### src/rtl/litedram_axi_gate.sv
// AXI4 gate in front of the LiteDRAM controller: stalls until calibration, then passes through.
// `LITEDRAM_AXI_GATE_ERRRESP_EN builds local SLVERR responders used when calibration has failed.
module litedram_axi_gate #(
    parameter int ID_WIDTH = 0,
    // ID_WIDTH of 0 still carries a 1-bit id field so the ports stay legal vectors
    localparam int IW = (ID_WIDTH > 0) ? ID_WIDTH : 1
) (
    input  logic          i_clk,
    input  logic          i_rst,
    input  logic          i_init_done,
    input  logic          i_init_error,
    output logic          o_gate_open,
    output logic          o_gate_fail,
    // slave AW
    input  logic [IW-1:0] i_s_awid,
    input  logic [26:0]   i_s_awaddr,
    input  logic [7:0]    i_s_awlen,
    input  logic [3:0]    i_s_awsize,
    input  logic [1:0]    i_s_awburst,
    input  logic          i_s_awvalid,
    output logic          o_s_awready,
    // slave W
    input  logic [63:0]   i_s_wdata,
    input  logic [7:0]    i_s_wstrb,
    input  logic          i_s_wlast,
    input  logic          i_s_wvalid,
    output logic          o_s_wready,
    // slave B
    output logic [IW-1:0] o_s_bid,
    output logic [1:0]    o_s_bresp,
    output logic          o_s_bvalid,
    input  logic          i_s_bready,
    // slave AR
    input  logic [IW-1:0] i_s_arid,
    input  logic [26:0]   i_s_araddr,
    input  logic [7:0]    i_s_arlen,
    input  logic [3:0]    i_s_arsize,
    input  logic [1:0]    i_s_arburst,
    input  logic          i_s_arvalid,
    output logic          o_s_arready,
    // slave R
    output logic [IW-1:0] o_s_rid,
    output logic [63:0]   o_s_rdata,
    output logic [1:0]    o_s_rresp,
    output logic          o_s_rlast,
    output logic          o_s_rvalid,
    input  logic          i_s_rready,
    // master AW
    output logic [IW-1:0] o_m_awid,
    output logic [26:0]   o_m_awaddr,
    output logic [7:0]    o_m_awlen,
    output logic [3:0]    o_m_awsize,
    output logic [1:0]    o_m_awburst,
    output logic          o_m_awvalid,
    input  logic          i_m_awready,
    // master W
    output logic [63:0]   o_m_wdata,
    output logic [7:0]    o_m_wstrb,
    output logic          o_m_wlast,
    output logic          o_m_wvalid,
    input  logic          i_m_wready,
    // master B
    input  logic [IW-1:0] i_m_bid,
    input  logic [1:0]    i_m_bresp,
    input  logic          i_m_bvalid,
    output logic          o_m_bready,
    // master AR
    output logic [IW-1:0] o_m_arid,
    output logic [26:0]   o_m_araddr,
    output logic [7:0]    o_m_arlen,
    output logic [3:0]    o_m_arsize,
    output logic [1:0]    o_m_arburst,
    output logic          o_m_arvalid,
    input  logic          i_m_arready,
    // master R
    input  logic [IW-1:0] i_m_rid,
    input  logic [63:0]   i_m_rdata,
    input  logic [1:0]    i_m_rresp,
    input  logic          i_m_rlast,
    input  logic          i_m_rvalid,
    output logic          o_m_rready
);

    typedef enum logic [1:0] {ST_WAIT, ST_PASS, ST_FAIL} gate_state_e;

    gate_state_e state_q;
    logic        gate_open_q;
    logic        gate_fail_q;

    // FAIL takes priority when both calibration flags arrive together
    always_ff @(posedge i_clk) begin
        if (i_rst) begin
            state_q     <= ST_WAIT;
            gate_open_q <= 1'b0;
            gate_fail_q <= 1'b0;
        end else if (state_q == ST_WAIT) begin
            if (i_init_error) begin
                state_q     <= ST_FAIL;
                gate_fail_q <= 1'b1;
            end else if (i_init_done) begin
                state_q     <= ST_PASS;
                gate_open_q <= 1'b1;
            end
        end
    end

    assign o_gate_open = gate_open_q;
    assign o_gate_fail = gate_fail_q;

`ifdef LITEDRAM_AXI_GATE_ERRRESP_EN
    typedef enum logic [1:0] {W_IDLE, W_DATA, W_RESP} wr_state_e;
    typedef enum logic       {R_IDLE, R_DATA} rd_state_e;

    wr_state_e     w_state_q;
    logic [IW-1:0] bid_q;
    logic [7:0]    wcnt_q;
    rd_state_e     r_state_q;
    logic [IW-1:0] rid_q;
    logic [7:0]    rcnt_q;

    // Counter holds beats remaining after the current one; wlast is not consulted
    always_ff @(posedge i_clk) begin
        if (i_rst) begin
            w_state_q <= W_IDLE;
            bid_q     <= '0;
            wcnt_q    <= '0;
        end else begin
            case (w_state_q)
                W_IDLE: if (state_q == ST_FAIL && i_s_awvalid) begin
                    bid_q     <= i_s_awid;
                    wcnt_q    <= i_s_awlen;
                    w_state_q <= W_DATA;
                end
                W_DATA: if (i_s_wvalid) begin
                    if (wcnt_q == 8'd0) w_state_q <= W_RESP;
                    else                wcnt_q    <= wcnt_q - 8'd1;
                end
                W_RESP: if (i_s_bready) w_state_q <= W_IDLE;
                default: w_state_q <= W_IDLE;
            endcase
        end
    end

    always_ff @(posedge i_clk) begin
        if (i_rst) begin
            r_state_q <= R_IDLE;
            rid_q     <= '0;
            rcnt_q    <= '0;
        end else begin
            case (r_state_q)
                R_IDLE: if (state_q == ST_FAIL && i_s_arvalid) begin
                    rid_q     <= i_s_arid;
                    rcnt_q    <= i_s_arlen;
                    r_state_q <= R_DATA;
                end
                R_DATA: if (i_s_rready) begin
                    if (rcnt_q == 8'd0) r_state_q <= R_IDLE;
                    else                rcnt_q    <= rcnt_q - 8'd1;
                end
                default: r_state_q <= R_IDLE;
            endcase
        end
    end
`endif

    always_comb begin
        o_s_awready = 1'b0;
        o_s_wready  = 1'b0;
        o_s_bid     = '0;
        o_s_bresp   = '0;
        o_s_bvalid  = 1'b0;
        o_s_arready = 1'b0;
        o_s_rid     = '0;
        o_s_rdata   = '0;
        o_s_rresp   = '0;
        o_s_rlast   = 1'b0;
        o_s_rvalid  = 1'b0;
        o_m_awid    = '0;
        o_m_awaddr  = '0;
        o_m_awlen   = '0;
        o_m_awsize  = '0;
        o_m_awburst = '0;
        o_m_awvalid = 1'b0;
        o_m_wdata   = '0;
        o_m_wstrb   = '0;
        o_m_wlast   = 1'b0;
        o_m_wvalid  = 1'b0;
        o_m_bready  = 1'b0;
        o_m_arid    = '0;
        o_m_araddr  = '0;
        o_m_arlen   = '0;
        o_m_arsize  = '0;
        o_m_arburst = '0;
        o_m_arvalid = 1'b0;
        o_m_rready  = 1'b0;
        case (state_q)
            ST_PASS: begin
                o_m_awid    = i_s_awid;
                o_m_awaddr  = i_s_awaddr;
                o_m_awlen   = i_s_awlen;
                o_m_awsize  = i_s_awsize;
                o_m_awburst = i_s_awburst;
                o_m_awvalid = i_s_awvalid;
                o_s_awready = i_m_awready;
                o_m_wdata   = i_s_wdata;
                o_m_wstrb   = i_s_wstrb;
                o_m_wlast   = i_s_wlast;
                o_m_wvalid  = i_s_wvalid;
                o_s_wready  = i_m_wready;
                o_s_bid     = i_m_bid;
                o_s_bresp   = i_m_bresp;
                o_s_bvalid  = i_m_bvalid;
                o_m_bready  = i_s_bready;
                o_m_arid    = i_s_arid;
                o_m_araddr  = i_s_araddr;
                o_m_arlen   = i_s_arlen;
                o_m_arsize  = i_s_arsize;
                o_m_arburst = i_s_arburst;
                o_m_arvalid = i_s_arvalid;
                o_s_arready = i_m_arready;
                o_s_rid     = i_m_rid;
                o_s_rdata   = i_m_rdata;
                o_s_rresp   = i_m_rresp;
                o_s_rlast   = i_m_rlast;
                o_s_rvalid  = i_m_rvalid;
                o_m_rready  = i_s_rready;
            end
            ST_FAIL: begin
`ifdef LITEDRAM_AXI_GATE_ERRRESP_EN
                o_s_awready = (w_state_q == W_IDLE);
                o_s_wready  = (w_state_q == W_DATA);
                o_s_bvalid  = (w_state_q == W_RESP);
                o_s_bresp   = 2'b10;
                o_s_bid     = bid_q;
                o_s_arready = (r_state_q == R_IDLE);
                o_s_rvalid  = (r_state_q == R_DATA);
                o_s_rresp   = 2'b10;
                o_s_rid     = rid_q;
                o_s_rlast   = (r_state_q == R_DATA) && (rcnt_q == 8'd0);
`endif
            end
            default: ;
        endcase
    end

endmodule

### config.mk
export PLATFORM = asap7
export DESIGN_NAME = litedram_axi_gate
export DESIGN_NICKNAME = d
export VERILOG_FILES = /design/src/rtl/litedram_axi_gate.sv
export SDC_FILE = /design/constraint.sdc
export NUM_CORES = 1
export LEC_CHECK = 0
export BUFFER_PORTS_ARGS = -buffer_cell BUFx2_ASAP7_75t_R
export CAP_MARGIN = 15
export CELL_PAD_IN_SITES_DETAIL_PLACEMENT = 0
export CELL_PAD_IN_SITES_GLOBAL_PLACEMENT = 1
export CORE_UTILIZATION = 14
export CORNER = TC
export DETAILED_ROUTE_END_ITERATION = 8
export PLACE_DENSITY_LB_ADDON = 0.05
export SKIP_LAST_GASP = 1
export SLEW_MARGIN = 20
export SYNTH_ARGS = -nofsm -noshare
export SYNTH_HDL_FRONTEND = slang
export SYNTH_SLANG_ARGS = --single-unit
### constraint.sdc
# times in ps, capacitances in fF
create_clock -name i_clk -period 175 [get_ports i_clk]
set_input_delay 17.5 -clock i_clk [delete_from_list [all_inputs] [get_ports i_clk]]
set_output_delay 17.5 -clock i_clk [all_outputs]
set_load 0.5 [all_outputs]
## Yosys cells after proc, flatten, opt, wreduce, memory -nomap -nowiden

Index checks and enable logic that the tools add are counted.

- Eq/ne operators: 1
- Muxes and demuxes: 31
- Reduce and logical (&&, ||, !) cells: 5
- Bitwise operators: 1

Operator list:

| operator | count |
|---|---|
| 2-to-1 mux 64 bit | 2 |
| 2-to-1 mux 27 bit | 2 |
| 2-to-1 mux 8 bit | 3 |
| 2-to-1 mux 1 bit | 16 |
| 2-to-1 mux 2 bit | 6 |
| 2-to-1 mux 4 bit | 2 |
| AND reduction 2 bit | 2 |
| AND reduction 3 bit | 1 |
| == test 2 x 1 -> 1 bit (second input constant) | 1 |
| zero test 2 bit | 1 |
| nonzero test 2 bit | 1 |
| inverter 1 bit | 1 |

- Output and inout port bits: 240
- Input bits: 242
- Register bits after elaboration: 4

## Depth between registers and ports, before layout

Gate-level depths: netlist of run 1.

- Word-level depth: 2
- Depth in mapped cells: 4

## Least setup slack after synthesis of run 1

No wires, ideal clock.

- Kind: reg2out
- From: register state_q[0]
- To: output o_m_awaddr[0]
- Data arrival time: 161.1 ps
- Setup slack: -3.6 ps
- Buffers on the path: 2
- Cell stages (with the launch flop): 5
- Cell sequence: DFFHQNx1 > INVx4 > BUFx12f > BUFx4f > AND3x2

- Cells in the longest elaborated chain, start to end: 2

RTL lines:

| element | RTL line | source |
|---|---|---|
| start, declared | 86 | `gate_state_e state_q;` |
| start signal, assigned | 93 | `state_q <= ST_WAIT;` |
| start signal, assigned | 98 | `state_q <= ST_FAIL;` |
| start signal, assigned | 101 | `state_q <= ST_PASS;` |
| == test 2 x 1 -> 1 bit | 196 | `case (state_q)` |
| 2-to-1 mux 27 bit | 196 |  |
| end, declared | 50 | `output logic [26:0] o_m_awaddr,` |

No other way between the ends.

## Worst setup path in the final report of run 1

- From: register state_q[0]
- To: output o_m_awsize[2]

- Cells in the longest elaborated chain, start to end: 2

RTL lines:

| element | RTL line | source |
|---|---|---|
| == test 2 x 1 -> 1 bit | 196 |  |
| 2-to-1 mux 4 bit | 196 |  |
| end, declared | 52 | `output logic [3:0] o_m_awsize,` |

No other way between the ends.

==> flow_summary_export.csv, run 1 <==
group,metric,value,unit
detailed_routing,vias_per_cell,6.02,
power,power_per_cell_area,6240,nW/um2
sta,period_utilisation_layout,142,%
layout,syn_to_final_growth,133,%
power,ir_drop,1.83,mV
global_routing,grt_pass1_vias,5041,
outcome,outcome,"finished, violations left",
critical_path,timing.setup.critical_path_class,"register to output pin",
clock_network,cts-root-to-sink-buffers,2,
synthesis,post_synth_most_frequent_cells,"210 x AND3x1_ASAP7_75t_R, 25 x AND3x2_ASAP7_75t_R, 21 x BUFx6f_ASAP7_75t_R",
run,cap_violations,0,
sta,finalCriticalPeriod,248,ps
synthesis,ys_types,15,
sta,timing.final.ws_setup,-73.3,ps
synthesis,ys_async_sr_fraction,0,%
detailed_routing,route.detailed.drc,0,
detailed_routing,drt_iter0_drc,60,
clock_network,tritoncts,"built",
global_routing,grt_overflow,0,
layout,final_nets,1024,
placed_design,placer_congestion,0.592,
detailed_routing,routed_wire_length_per_instance,2.49,um
global_routing,global_route_wire_length_before_repair,2920,um
global_routing,grtUsageTotal,8.12,%
clock_network,clock-root-buffer,"BUFx4_ASAP7_75t_R",
placed_design,placement.cell_area,65.8,um2
clock_network,worst_skew_pair.late_latency,45,ps
detailed_routing,vias,5356,
layout,post_route_cells_drive_above_1_share,71.8,%
worst_hold_path,min_path_type,"input port to register",
synthesis,synthTopCellsByArea,"AND3x1_ASAP7_75t_R 59%, BUFx6f_ASAP7_75t_R 9.9%, AND3x2_ASAP7_75t_R 8.2%",
die,placeableCoreArea,216,um2
synthesis,yosysTopAreaCellShare,59.3,%
synthesis,synth_largest_area_cell,"AND3x1_ASAP7_75t_R",
layout,multi_input_area,23.2,um2
sta,worstMarginPinSlew,49.5,ps
layout,antenna-diode-count,0,
sta,slew_headroom,84.5,%
layout,post-route-cell-area,72.2,um2
die,dieArea,285,um2
critical_path,crit_path_end_kind,"output pin",
clock_network,tritoncts_num_sinks,4,
die,io_pins,482,
critical_path,critPathRequiredTime,158,ps
placed_design,port-buffer-count,481,
layout,fillCellCount,1197,
sta,max_freq,4030,MHz
clock_network,number_of_h_tree_levels,1,
synthesis,synth_seq_cells,4,
sta,final-max-slew-violation-count,0,
synthesis,synth_fp_nets,550,
synthesis,synth-warning-count,1,
detailed_routing,drt-total-wl,2210,um
placed_design,post-dp-hpwl,1860,um
outcome,violated_checks,"negative setup slack",
clock_network,worst_setup_hold_path_clk_slew,11,ps
synthesis,synth_seq_area_share,3.77,%
global_routing,grt_max_degree,51,
sta,unrepaired_setup_endpoints_after_global_routing,"yes",
detailed_routing,postRouteAntennaNets,0,
sta,finish_stage_setup_viols,239,
sta,finalClockSkew,1.30,ps
power,power_leakage,88.6,nW
critical_path,critical_path.max_fanout,7,
die,rows,54,
die,die_width,16.9,um
synthesis,syn_area,31.0,um2
synthesis,synth_ff_type,"DFFHQNx1_ASAP7_75t_R",
sta,final_hold_viol_count,0,
clock_network,numCtsBuffers,3,
synthesis,number_of_instances_in_the_synthesized_netlist,308,
die,initial_utilization,14.4,%
critical_path,startpoint_type,"register",
power,finalPower,0.450,mW
synthesis,leading_cell_type_by_number_of_instances_after_synthesis,"AND3x1_ASAP7_75t_R",
detailed_routing,detailedRoute.firstPassIterationCount,3,
layout,sequential_cell_area,1.20,um2
critical_path,worst_ep_arrival_time,231,ps
die,dieHeight,16.9,um
synthesis,post_synth.cell_area_avg,0.101,um2
[through the flow]
step | std cells | utilization, % | TNS, ps | hold WS (ps) | setup slack (ps)
floorplan | 308 | - | -11.0 | 12.2 | -0.435
global placement | 867 | 30.5 | -4037 | 31.3 | -25.4
detailed placement | 867 | 30.5 | -4578 | 31.9 | -28.7
CTS | 875 | 30.9 | -16010 | 13.5 | -77.6
global route | 889 | 33.5 | -17386 | 14.6 | -78.1
finish | 889 | 33.5 | -16174 | 14.1 | -73.3
[layout by cell type, fill, tap and decap left out, drive strengths merged]
master | synthesis | final
BUF | 53 | 525
AND3 | 240 | 240
INV | 5 | 6
DFFHQN | 4 | 4
OA21 | 3 | 3
NAND2 | 1 | 1
AOI21 | 1 | 1
AND4 | 1 | 1
[path summary, 6_finish.rpt]
check | from | to | slack (ps) | depth (start not counted)
setup / recovery | state_q[0]$_SDFFE_PP0P_ | o_m_awsize[2] | -73 | 5
hold / removal | i_init_done | state_q[0]$_SDFFE_PP0P_ | 14 | 3
setup reg to reg | state_q[0]$_SDFFE_PP0P_ | o_gate_open$_SDFFE_PP0P_ | -1 | 4
hold reg to reg | o_gate_fail$_SDFFE_PP0P_ | o_gate_fail$_SDFFE_PP0P_ | 69 | 2
[worst max-delay path, cell delays in order, from the launching register on]
cell and delay (ps):
DFFHQNx1_ASAP7_75t_R 67, INVx5_ASAP7_75t_R 21, BUFx12f_ASAP7_75t_R 24, BUFx24_ASAP7_75t_R 26, AND3x2_ASAP7_75t_R 28, BUFx3_ASAP7_75t_R 16
[report_power, final]
part	leakage [nW]	internal, mW	total, mW	switching, mW
Sequential	1.01	0.0303	0.0319	0.00161
Combinational	87.2	0.225	0.369	0.144
Clock	0.426	0.0360	0.0488	0.0128
[layer usage]
layer / vias up / wire (um) / GRT usage [%]
M7: - / 0 / 0
M3: 616 / 843 / 13.8
M4: 268 / 433 / 7.55
M1: 2057 / - / -
M2: 2403 / 636 / 13.6
M5: 6 / 296 / 5.84
M6: 6 / 0 / 0
[cell type report]
type / instances / share of cell area, %
Tap cell: 108 / 4.36
Sequential cell: 4 / 1.66
Timing Repair Buffer: 521 / 60.8
Timing Repair inverter: 1 / 0.162
Inverter: 5 / 0.384
Multi-Input combinational cell: 246 / 32.1
Clock buffer: 4 / 0.525
[cell families after synthesis]
group,count (synthesis),synth area share [%]
compound gates,4,1.37
flops,4,3.77
simple gates,242,71.5
buf+inv,58,23.4
[sequential cells by signal, indices dropped and copies added (netlist names)]
| signal | count |
|---|---|
| o_gate_fail | 1 |
| o_gate_open | 1 |
| state_q | 2 |
[repair_timing]
action	4_1_cts	5_1_grt
hold buffers	3	0
cloned	0	10
pin swaps	0	10
gates resized for setup	4	70
setup endpoints to repair	238	239
hold endpoints to repair	1	0
setup buffers	1	5
Note: power is estimated with default switching activity, not from simulation.
==> inputs of run 2 (changes only) <==
==> constraint.sdc (replaced) <==
# times in ps, capacitances in fF
create_clock -name i_clk -period 220 [get_ports i_clk]
set_input_delay 22 -clock i_clk [delete_from_list [all_inputs] [get_ports i_clk]]
set_output_delay 22 -clock i_clk [all_outputs]
set_load 1 [all_outputs]
==> run 2 against run 1 <==
The run still ends with negative setup slack unresolved. Clock power is 21% lower. Non-clock buffer count is 11 lower. Via count is 1.8% lower. Design area is 6.8% lower. Count of clock-buffer cells in the layout stayed put. Sequential power is 19% lower. Flip-flop and latch count stayed put. Clock skew is 0.25 ps lower. Register-to-register slack better by 33 ps. Utilization is 2.3 points lower.
==> flow_summary_export.csv, run 2 (synthesis gave the netlist of run 1 again) <==
group,metric,value,unit
outcome,outcome,"finished, violations left",
outcome,violated_checks,"negative setup slack",
detailed_routing,drt-total-wl,2210,um
sta,slew_headroom,83.3,%
critical_path,timing.setup.critical_path_class,"register to output pin",
power,switching_power,0.128,mW
critical_path,crit_path_end_kind,"output pin",
run,cap_violations,0,
detailed_routing,vias_per_cell,5.99,
global_routing,global_route_wire_length_before_repair,3000,um
sta,unrepaired_setup_endpoints_after_global_routing,"yes",
sta,setup_tns,-7107,ps
critical_path,worst_r2r_startpoint,"state_q[1]$_SDFFE_PP0P_",
detailed_routing,routed_wire_length_per_instance,2.51,um
clock_network,number_of_h_tree_levels,1,
critical_path,crit_buf_inv,3,
detailed_routing,drt_iter0_drc,82,
die,dieArea,285,um2
power,power_per_cell_area,4990,nW/um2
power,seq_power_share,7.7,%
clock_network,numCtsBuffers,3,
clock_network,worst_skew_pair.late_latency,45,ps
power,relative_contribution_of_combinational_cells_to_total_power,80.8,%
critical_path,critPathRequiredTime,198,ps
layout,layout.core_utilization,31.2,%
sta,finish_stage_setup_viols,238,
sta,timing.hold.ws,2.18,ps
detailed_routing,detailedRoute.firstPassIterationCount,4,
die,rows,54,
sta,worstMarginPinSlew,53.6,ps
clock_network,cts-root-to-sink-buffers,2,
critical_path,slowest_stage,"DFFHQNx2_ASAP7_75t_R",
placed_design,post-dp-hpwl,1890,um
power,finalPower,0.336,mW
layout,sequential_cell_area,1.21,um2
critical_path,capture_point_of_the_worst_reg_to_reg_path,"o_gate_open$_SDFFE_PP0P_",
sta,final_hold_viol_count,0,
clock_network,clock-root-buffer,"BUFx4_ASAP7_75t_R",
layout,layout.cells.non_filler,878,
detailed_routing,route.detailed.drc,0,
detailed_routing,top_layer,"M5",
global_routing,grt_pass1_vias,5044,
power,ir_drop,1.39,mV
worst_hold_path,hold_path_endpoint,"state_q[1]$_SDFFE_PP0P_",
die,io_pins,482,
placed_design,place_ws,13.2,ps
critical_path,cp_cell_sequence,"INVx5 > BUFx10 > AND3x1 > BUFx2",
placed_design,port-buffer-count,481,
sta,final-max-slew-violation-count,0,
sta,finalCriticalPeriod,256,ps
detailed_routing,m4RoutedLength,404,um
layout,multi_input_area,22.6,um2
global_routing,grtUsageTotal,8.44,%
clock_network,worst_setup_hold_path_clk_slew,11,ps
sta,max_freq,3910,MHz
layout,largest_reg_flops,2,
sta,timing.final.ws_setup,-35.7,ps
layout,fillCellCount,1217,
die,dieHeight,16.9,um
layout,final_nets,1013,
power,power_leakage,76.8,nW
sta,period_utilisation_layout,116,%
critical_path,critical_path.max_fanout,27,
detailed_routing,wirelength_m2,647,um
critical_path,worstSetupPathDepth,4,
sta,finalClockSkew,1.05,ps
power,cellInternalPower,0.207,mW
global_routing,grt_overflow,0,
layout,antenna-diode-count,0,
placed_design,placer_congestion,0.586,
placed_design,placement.cell_area,64.9,um2
clock_network,tritoncts,"built",
critical_path,reg2regPathDepth,4,
die,placeableCoreArea,216,um2
worst_hold_path,worst_hold_startpoint,"i_init_error",
clock_network,tritoncts_num_sinks,4,
power,clockPowerShare,11.5,%
detailed_routing,route.m3.wl,820,um
layout,syn_to_final_growth,117,%
layout,mostFrequentLayoutCell,"BUFx2_ASAP7_75t_R",
detailed_routing,vias,5259,
worst_hold_path,min_path_type,"input port to register",
critical_path,startpoint_type,"register",
layout,post-route-cell-area,67.3,um2
detailed_routing,postRouteAntennaNets,0,
critical_path,critical-path-top-delay-family,"buffers and inverters",
layout,layout.cells.most_common_list,"484 x BUFx2_ASAP7_75t_R, 210 x AND3x1_ASAP7_75t_R, 25 x AND3x2_ASAP7_75t_R",
placed_design,placed_cells,865,
layout,largest-register,"state_q",
layout,post_route_cells_drive_above_1_share,71.6,%
die,initial_utilization,14.4,%
critical_path,reg2reg_setup_slack,32,ps
critical_path,worst_ep_arrival_time,234,ps
die,die_width,16.9,um
worst_hold_path,timing.hold.worst_path_depth,3,
critical_path,timing.critical_path.slowest_cell_delay,74,ps
global_routing,grt_max_degree,39,
power,p_sw_share,38.2,%
-- run 2: changes by cell type in the layout (fill, tap and decap cells not counted), moves of 2 or more --
| cell | delta |
|---|---|
| BUFx2_ASAP7_75t_R | +33 |
| BUFx3_ASAP7_75t_R | -22 |
| BUFx6f_ASAP7_75t_R | -13 |
| AND3x2_ASAP7_75t_R | +6 |
| AND3x4_ASAP7_75t_R | -6 |
| BUFx12f_ASAP7_75t_R | -5 |
| BUFx16f_ASAP7_75t_R | -3 |
| BUFx10_ASAP7_75t_R | +2 |
| BUFx24_ASAP7_75t_R | -2 |
-- run 2: worst reg2reg max path, stage delays in order, from the launching register on --
cell and delay (ps):
DFFHQNx3_ASAP7_75t_R 67, BUFx6f_ASAP7_75t_R 25, BUFx3_ASAP7_75t_R 30, AND4x1_ASAP7_75t_R 34, OA21x2_ASAP7_75t_R 22
-- run 2: worst max-delay path by stage --
| stage | startpoint | to |
|---|---|---|
| 3_3_place_gp | state_q[1]$_SDFFE_PP0P_ | o_m_araddr[11] |
| 3_5_place_dp | state_q[0]$_SDFFE_PP0P_ | o_m_wdata[7] |
| 6_report | state_q[0]$_SDFFE_PP0P_ | o_s_rdata[58] |
| 5_1_grt | state_q[0]$_SDFFE_PP0P_ | o_s_rdata[10] |
| 2_1_floorplan | state_q[0]$_SDFFE_PP0P_ | o_m_awaddr[0] |
| 4_1_cts | state_q[0]$_SDFFE_PP0P_ | o_m_arsize[3] |
-- run 2: power by group through the flow --
stage	registers [mW]	clock network (mW)	logic [mW]
finish	0.0258	0.0385	0.271
global route	0.0259	0.0408	0.285
CTS	0.0257	0.0390	0.271
detailed placement	0.0258	0	0.259
global placement	0.0258	0	0.260
floorplan	0.0253	0	0.147
-- run 2: layout make-up --
class,count,area share (%)
Tap cell,108,4.68
Inverter,5,0.412
Multi-Input combinational cell,246,33.5
Timing Repair inverter,1,0.108
Timing Repair Buffer,510,58.9
Sequential cell,4,1.80
Clock buffer,4,0.564
-- run 2: layer usage --
layer  vias to the layer above  track usage, %
M1                        2035               -
M2                        2370            14.6
M3                         567            14.1
M4                         287            7.13
M5                           0            6.59
M6                           0               0
M7                           -               0
-- run 2: timing repair --
item,4_1_cts,5_1_grt
setup buffers,0,2
hold endpoints to repair,1,0
cloned,4,2
resized for setup,17,5
hold buffers,1,0
setup endpoints to repair,238,238
pin swaps,2,1
==> inputs of run 3 (changes only) <==
--- a/config.mk
+++ b/config.mk
@@ -5,7 +5,7 @@
 export SDC_FILE = /design/constraint.sdc
 export NUM_CORES = 1
 export LEC_CHECK = 0
-export BUFFER_PORTS_ARGS = -buffer_cell BUFx2_ASAP7_75t_R
+export BUFFER_PORTS_ARGS = -buffer_cell BUFx3_ASAP7_75t_R
 export CAP_MARGIN = 15
 export CELL_PAD_IN_SITES_DETAIL_PLACEMENT = 0
 export CELL_PAD_IN_SITES_GLOBAL_PLACEMENT = 1
==> run 3 against run 2 <==
The flow still finishes with violations (negative setup slack). Register-to-register slack improved by 2 ps. Sequential power decreased by 3%. Non-clock buffer count increased by 11. First-iteration DRC count decreased by 21%. Design area increased by 15%.
==> flow_summary_export.csv, run 3 (synthesis gave the netlist of run 1 again) <==
group,metric,value,unit
outcome,outcome,"finished, violations left",
outcome,violated_checks,"negative setup slack",
power,power_per_cell_area,5210,nW/um2
sta,setup_tns,-4529,ps
detailed_routing,vias_per_cell,5.99,
placed_design,post-dp-hpwl,1920,um
worst_hold_path,timing.hold.worst_path_depth,3,
layout,largest-register,"state_q",
clock_network,numCtsBuffers,3,
die,rows,54,
sta,unrepaired_setup_endpoints_after_global_routing,"yes",
sta,finalClockSkew,1.50,ps
sta,max_freq,4100,MHz
power,power_leakage,107,nW
placed_design,placer_congestion,0.580,
run,cap_violations,0,
detailed_routing,route.m3.wl,910,um
critical_path,critical_path.max_fanout,22,
clock_network,cts-root-to-sink-buffers,2,
die,die_width,16.9,um
clock_network,worst_setup_hold_path_clk_slew,10,ps
detailed_routing,vias,5331,
clock_network,number_of_h_tree_levels,1,
critical_path,crit_path_end_kind,"output pin",
clock_network,tritoncts_num_sinks,4,
layout,final_nets,1025,
die,initial_utilization,14.4,%
die,io_pins,482,
die,dieHeight,16.9,um
clock_network,tritoncts,"built",
detailed_routing,detailedRoute.firstPassIterationCount,3,
critical_path,critPathRequiredTime,198,ps
worst_hold_path,worst_hold_startpoint,"i_init_error",
global_routing,grt_pass1_vias,5118,
worst_hold_path,min_path_type,"input port to register",
sta,worstMarginPinSlew,43.9,ps
sta,period_utilisation_layout,111,%
detailed_routing,drt_iter0_drc,65,
clock_network,worst_skew_pair.late_latency,45,ps
global_routing,grt_max_degree,48,
detailed_routing,drt-total-wl,2310,um
detailed_routing,route.detailed.drc,0,
worst_hold_path,hold_path_endpoint,"state_q[1]$_SDFFE_PP0P_",
clock_network,clock-root-buffer,"BUFx4_ASAP7_75t_R",
placed_design,port-buffer-count,481,
sta,finalCriticalPeriod,244,ps
global_routing,grtUsageTotal,8.61,%
layout,syn_to_final_growth,150,%
critical_path,slowest_stage,"DFFHQNx3_ASAP7_75t_R",
sta,final-max-slew-violation-count,0,
detailed_routing,routed_wire_length_per_instance,2.59,um
layout,layout.core_utilization,35.9,%
layout,largest_reg_flops,2,
critical_path,cp_cell_sequence,"BUFx6f > BUFx4f > AND3x1 > BUFx3",
sta,slew_headroom,86.3,%
global_routing,grt_overflow,0,
critical_path,worst_ep_arrival_time,222,ps
layout,post_route_cells_drive_above_1_share,71.9,%
detailed_routing,wirelength_m2,664,um
sta,final_hold_viol_count,0,
layout,layout.cells.most_common_list,"486 x BUFx3_ASAP7_75t_R, 210 x AND3x1_ASAP7_75t_R, 25 x AND3x2_ASAP7_75t_R",
layout,antenna-diode-count,0,
global_routing,global_route_wire_length_before_repair,3060,um
detailed_routing,postRouteAntennaNets,0,
critical_path,worst_r2r_startpoint,"state_q[0]$_SDFFE_PP0P_",
critical_path,reg2regPathDepth,5,
layout,fillCellCount,1135,
sta,timing.final.ws_setup,-24.1,ps
critical_path,reg2reg_setup_slack,33,ps
critical_path,capture_point_of_the_worst_reg_to_reg_path,"o_gate_open$_SDFFE_PP0P_",
sta,finish_stage_setup_viols,238,
critical_path,startpoint_type,"register",
layout,mostFrequentLayoutCell,"BUFx3_ASAP7_75t_R",
power,ir_drop,1.27,mV
die,dieArea,285,um2
critical_path,timing.critical_path.slowest_cell_delay,65,ps
critical_path,timing.setup.critical_path_class,"register to output pin",
die,placeableCoreArea,216,um2
detailed_routing,m4RoutedLength,396,um
run 3: cell types whose count changed in the layout (fill, tap and decap cells not counted), moves of 3 or more:
cell | before | now
BUFx6f_ASAP7_75t_R | 5 | 15
BUFx3_ASAP7_75t_R | 10 | 486
BUFx12f_ASAP7_75t_R | 3 | 17
BUFx10_ASAP7_75t_R | 4 | 1
BUFx16f_ASAP7_75t_R | 3 | 0
BUFx2_ASAP7_75t_R | 484 | 2
run 3: critical path, delay by kind of cell (launching register included):
kind / cells / cell delay, ps
buffers and inverters: 3 / 75
and+or+nand+nor: 1 / 32
DFF: 1 / 65
run 3: where the power goes:
part	total (mW)	switching [mW]	internal, mW
clock	0.0381	0.00956	0.0286
combinational	0.341	0.127	0.214
sequential	0.0251	0.000977	0.0241
total	0.404	0.137	0.267
run 3: per-stage QoR:
stage               cells  cell area, um2  power, mW  setup WS, ps  hold WS [ps]
floorplan             308            31.0      0.173          35.5          16.7
global placement      865            71.9      0.328          13.3          33.3
detailed placement    865            71.9      0.328          14.3          33.3
CTS                   879            74.6      0.385         -28.2         0.146
global route          890            77.5      0.420         -29.7         0.875
finish                890            77.5      0.404         -24.1         0.367
run 3: timing repair:
action	4_1_cts	5_1_grt
hold buffers	1	0
pin swaps	0	8
setup endpoints to repair	238	238
setup buffers	4	1
gates cloned	5	11
resized for setup	27	44
hold endpoints to repair	1	0
run 3: worst max-delay path by stage:
| stage | depth (start not counted) | to | startpoint |
|---|---|---|---|
| finish | 4 | o_m_arlen[0] | state_q[1]$_SDFFE_PP0P_ |
| global route | 5 | o_m_araddr[13] | state_q[0]$_SDFFE_PP0P_ |
| CTS | 5 | o_m_wdata[3] | state_q[0]$_SDFFE_PP0P_ |
| detailed placement | 4 | o_s_rdata[15] | state_q[0]$_SDFFE_PP0P_ |
| global placement | 4 | o_s_rdata[58] | state_q[0]$_SDFFE_PP0P_ |
| floorplan | 4 | o_m_awaddr[0] | state_q[0]$_SDFFE_PP0P_ |
run 3: layout make-up:
cell class                 instances  area (um2)  share of cell area (%)
sequential                         4        1.20                    1.54
multi-input combinational        246        22.6                    29.1
clock buffer                       4       0.379                   0.489
timing repair inverter             2       0.262                   0.339
tap                              108        3.15                    4.07
timing repair buffer             521        49.6                    64.0
inverter                           5       0.365                   0.471
run 3: metal layers:
metal,part of all wire [%],up-vias,track usage (%)
M2,29,2407,14.4
M3,39,560,14.8
M5,15,10,6.84
M4,17,287,7.13
M6,0,8,0
M1,-,2059,-
M7,0,-,0
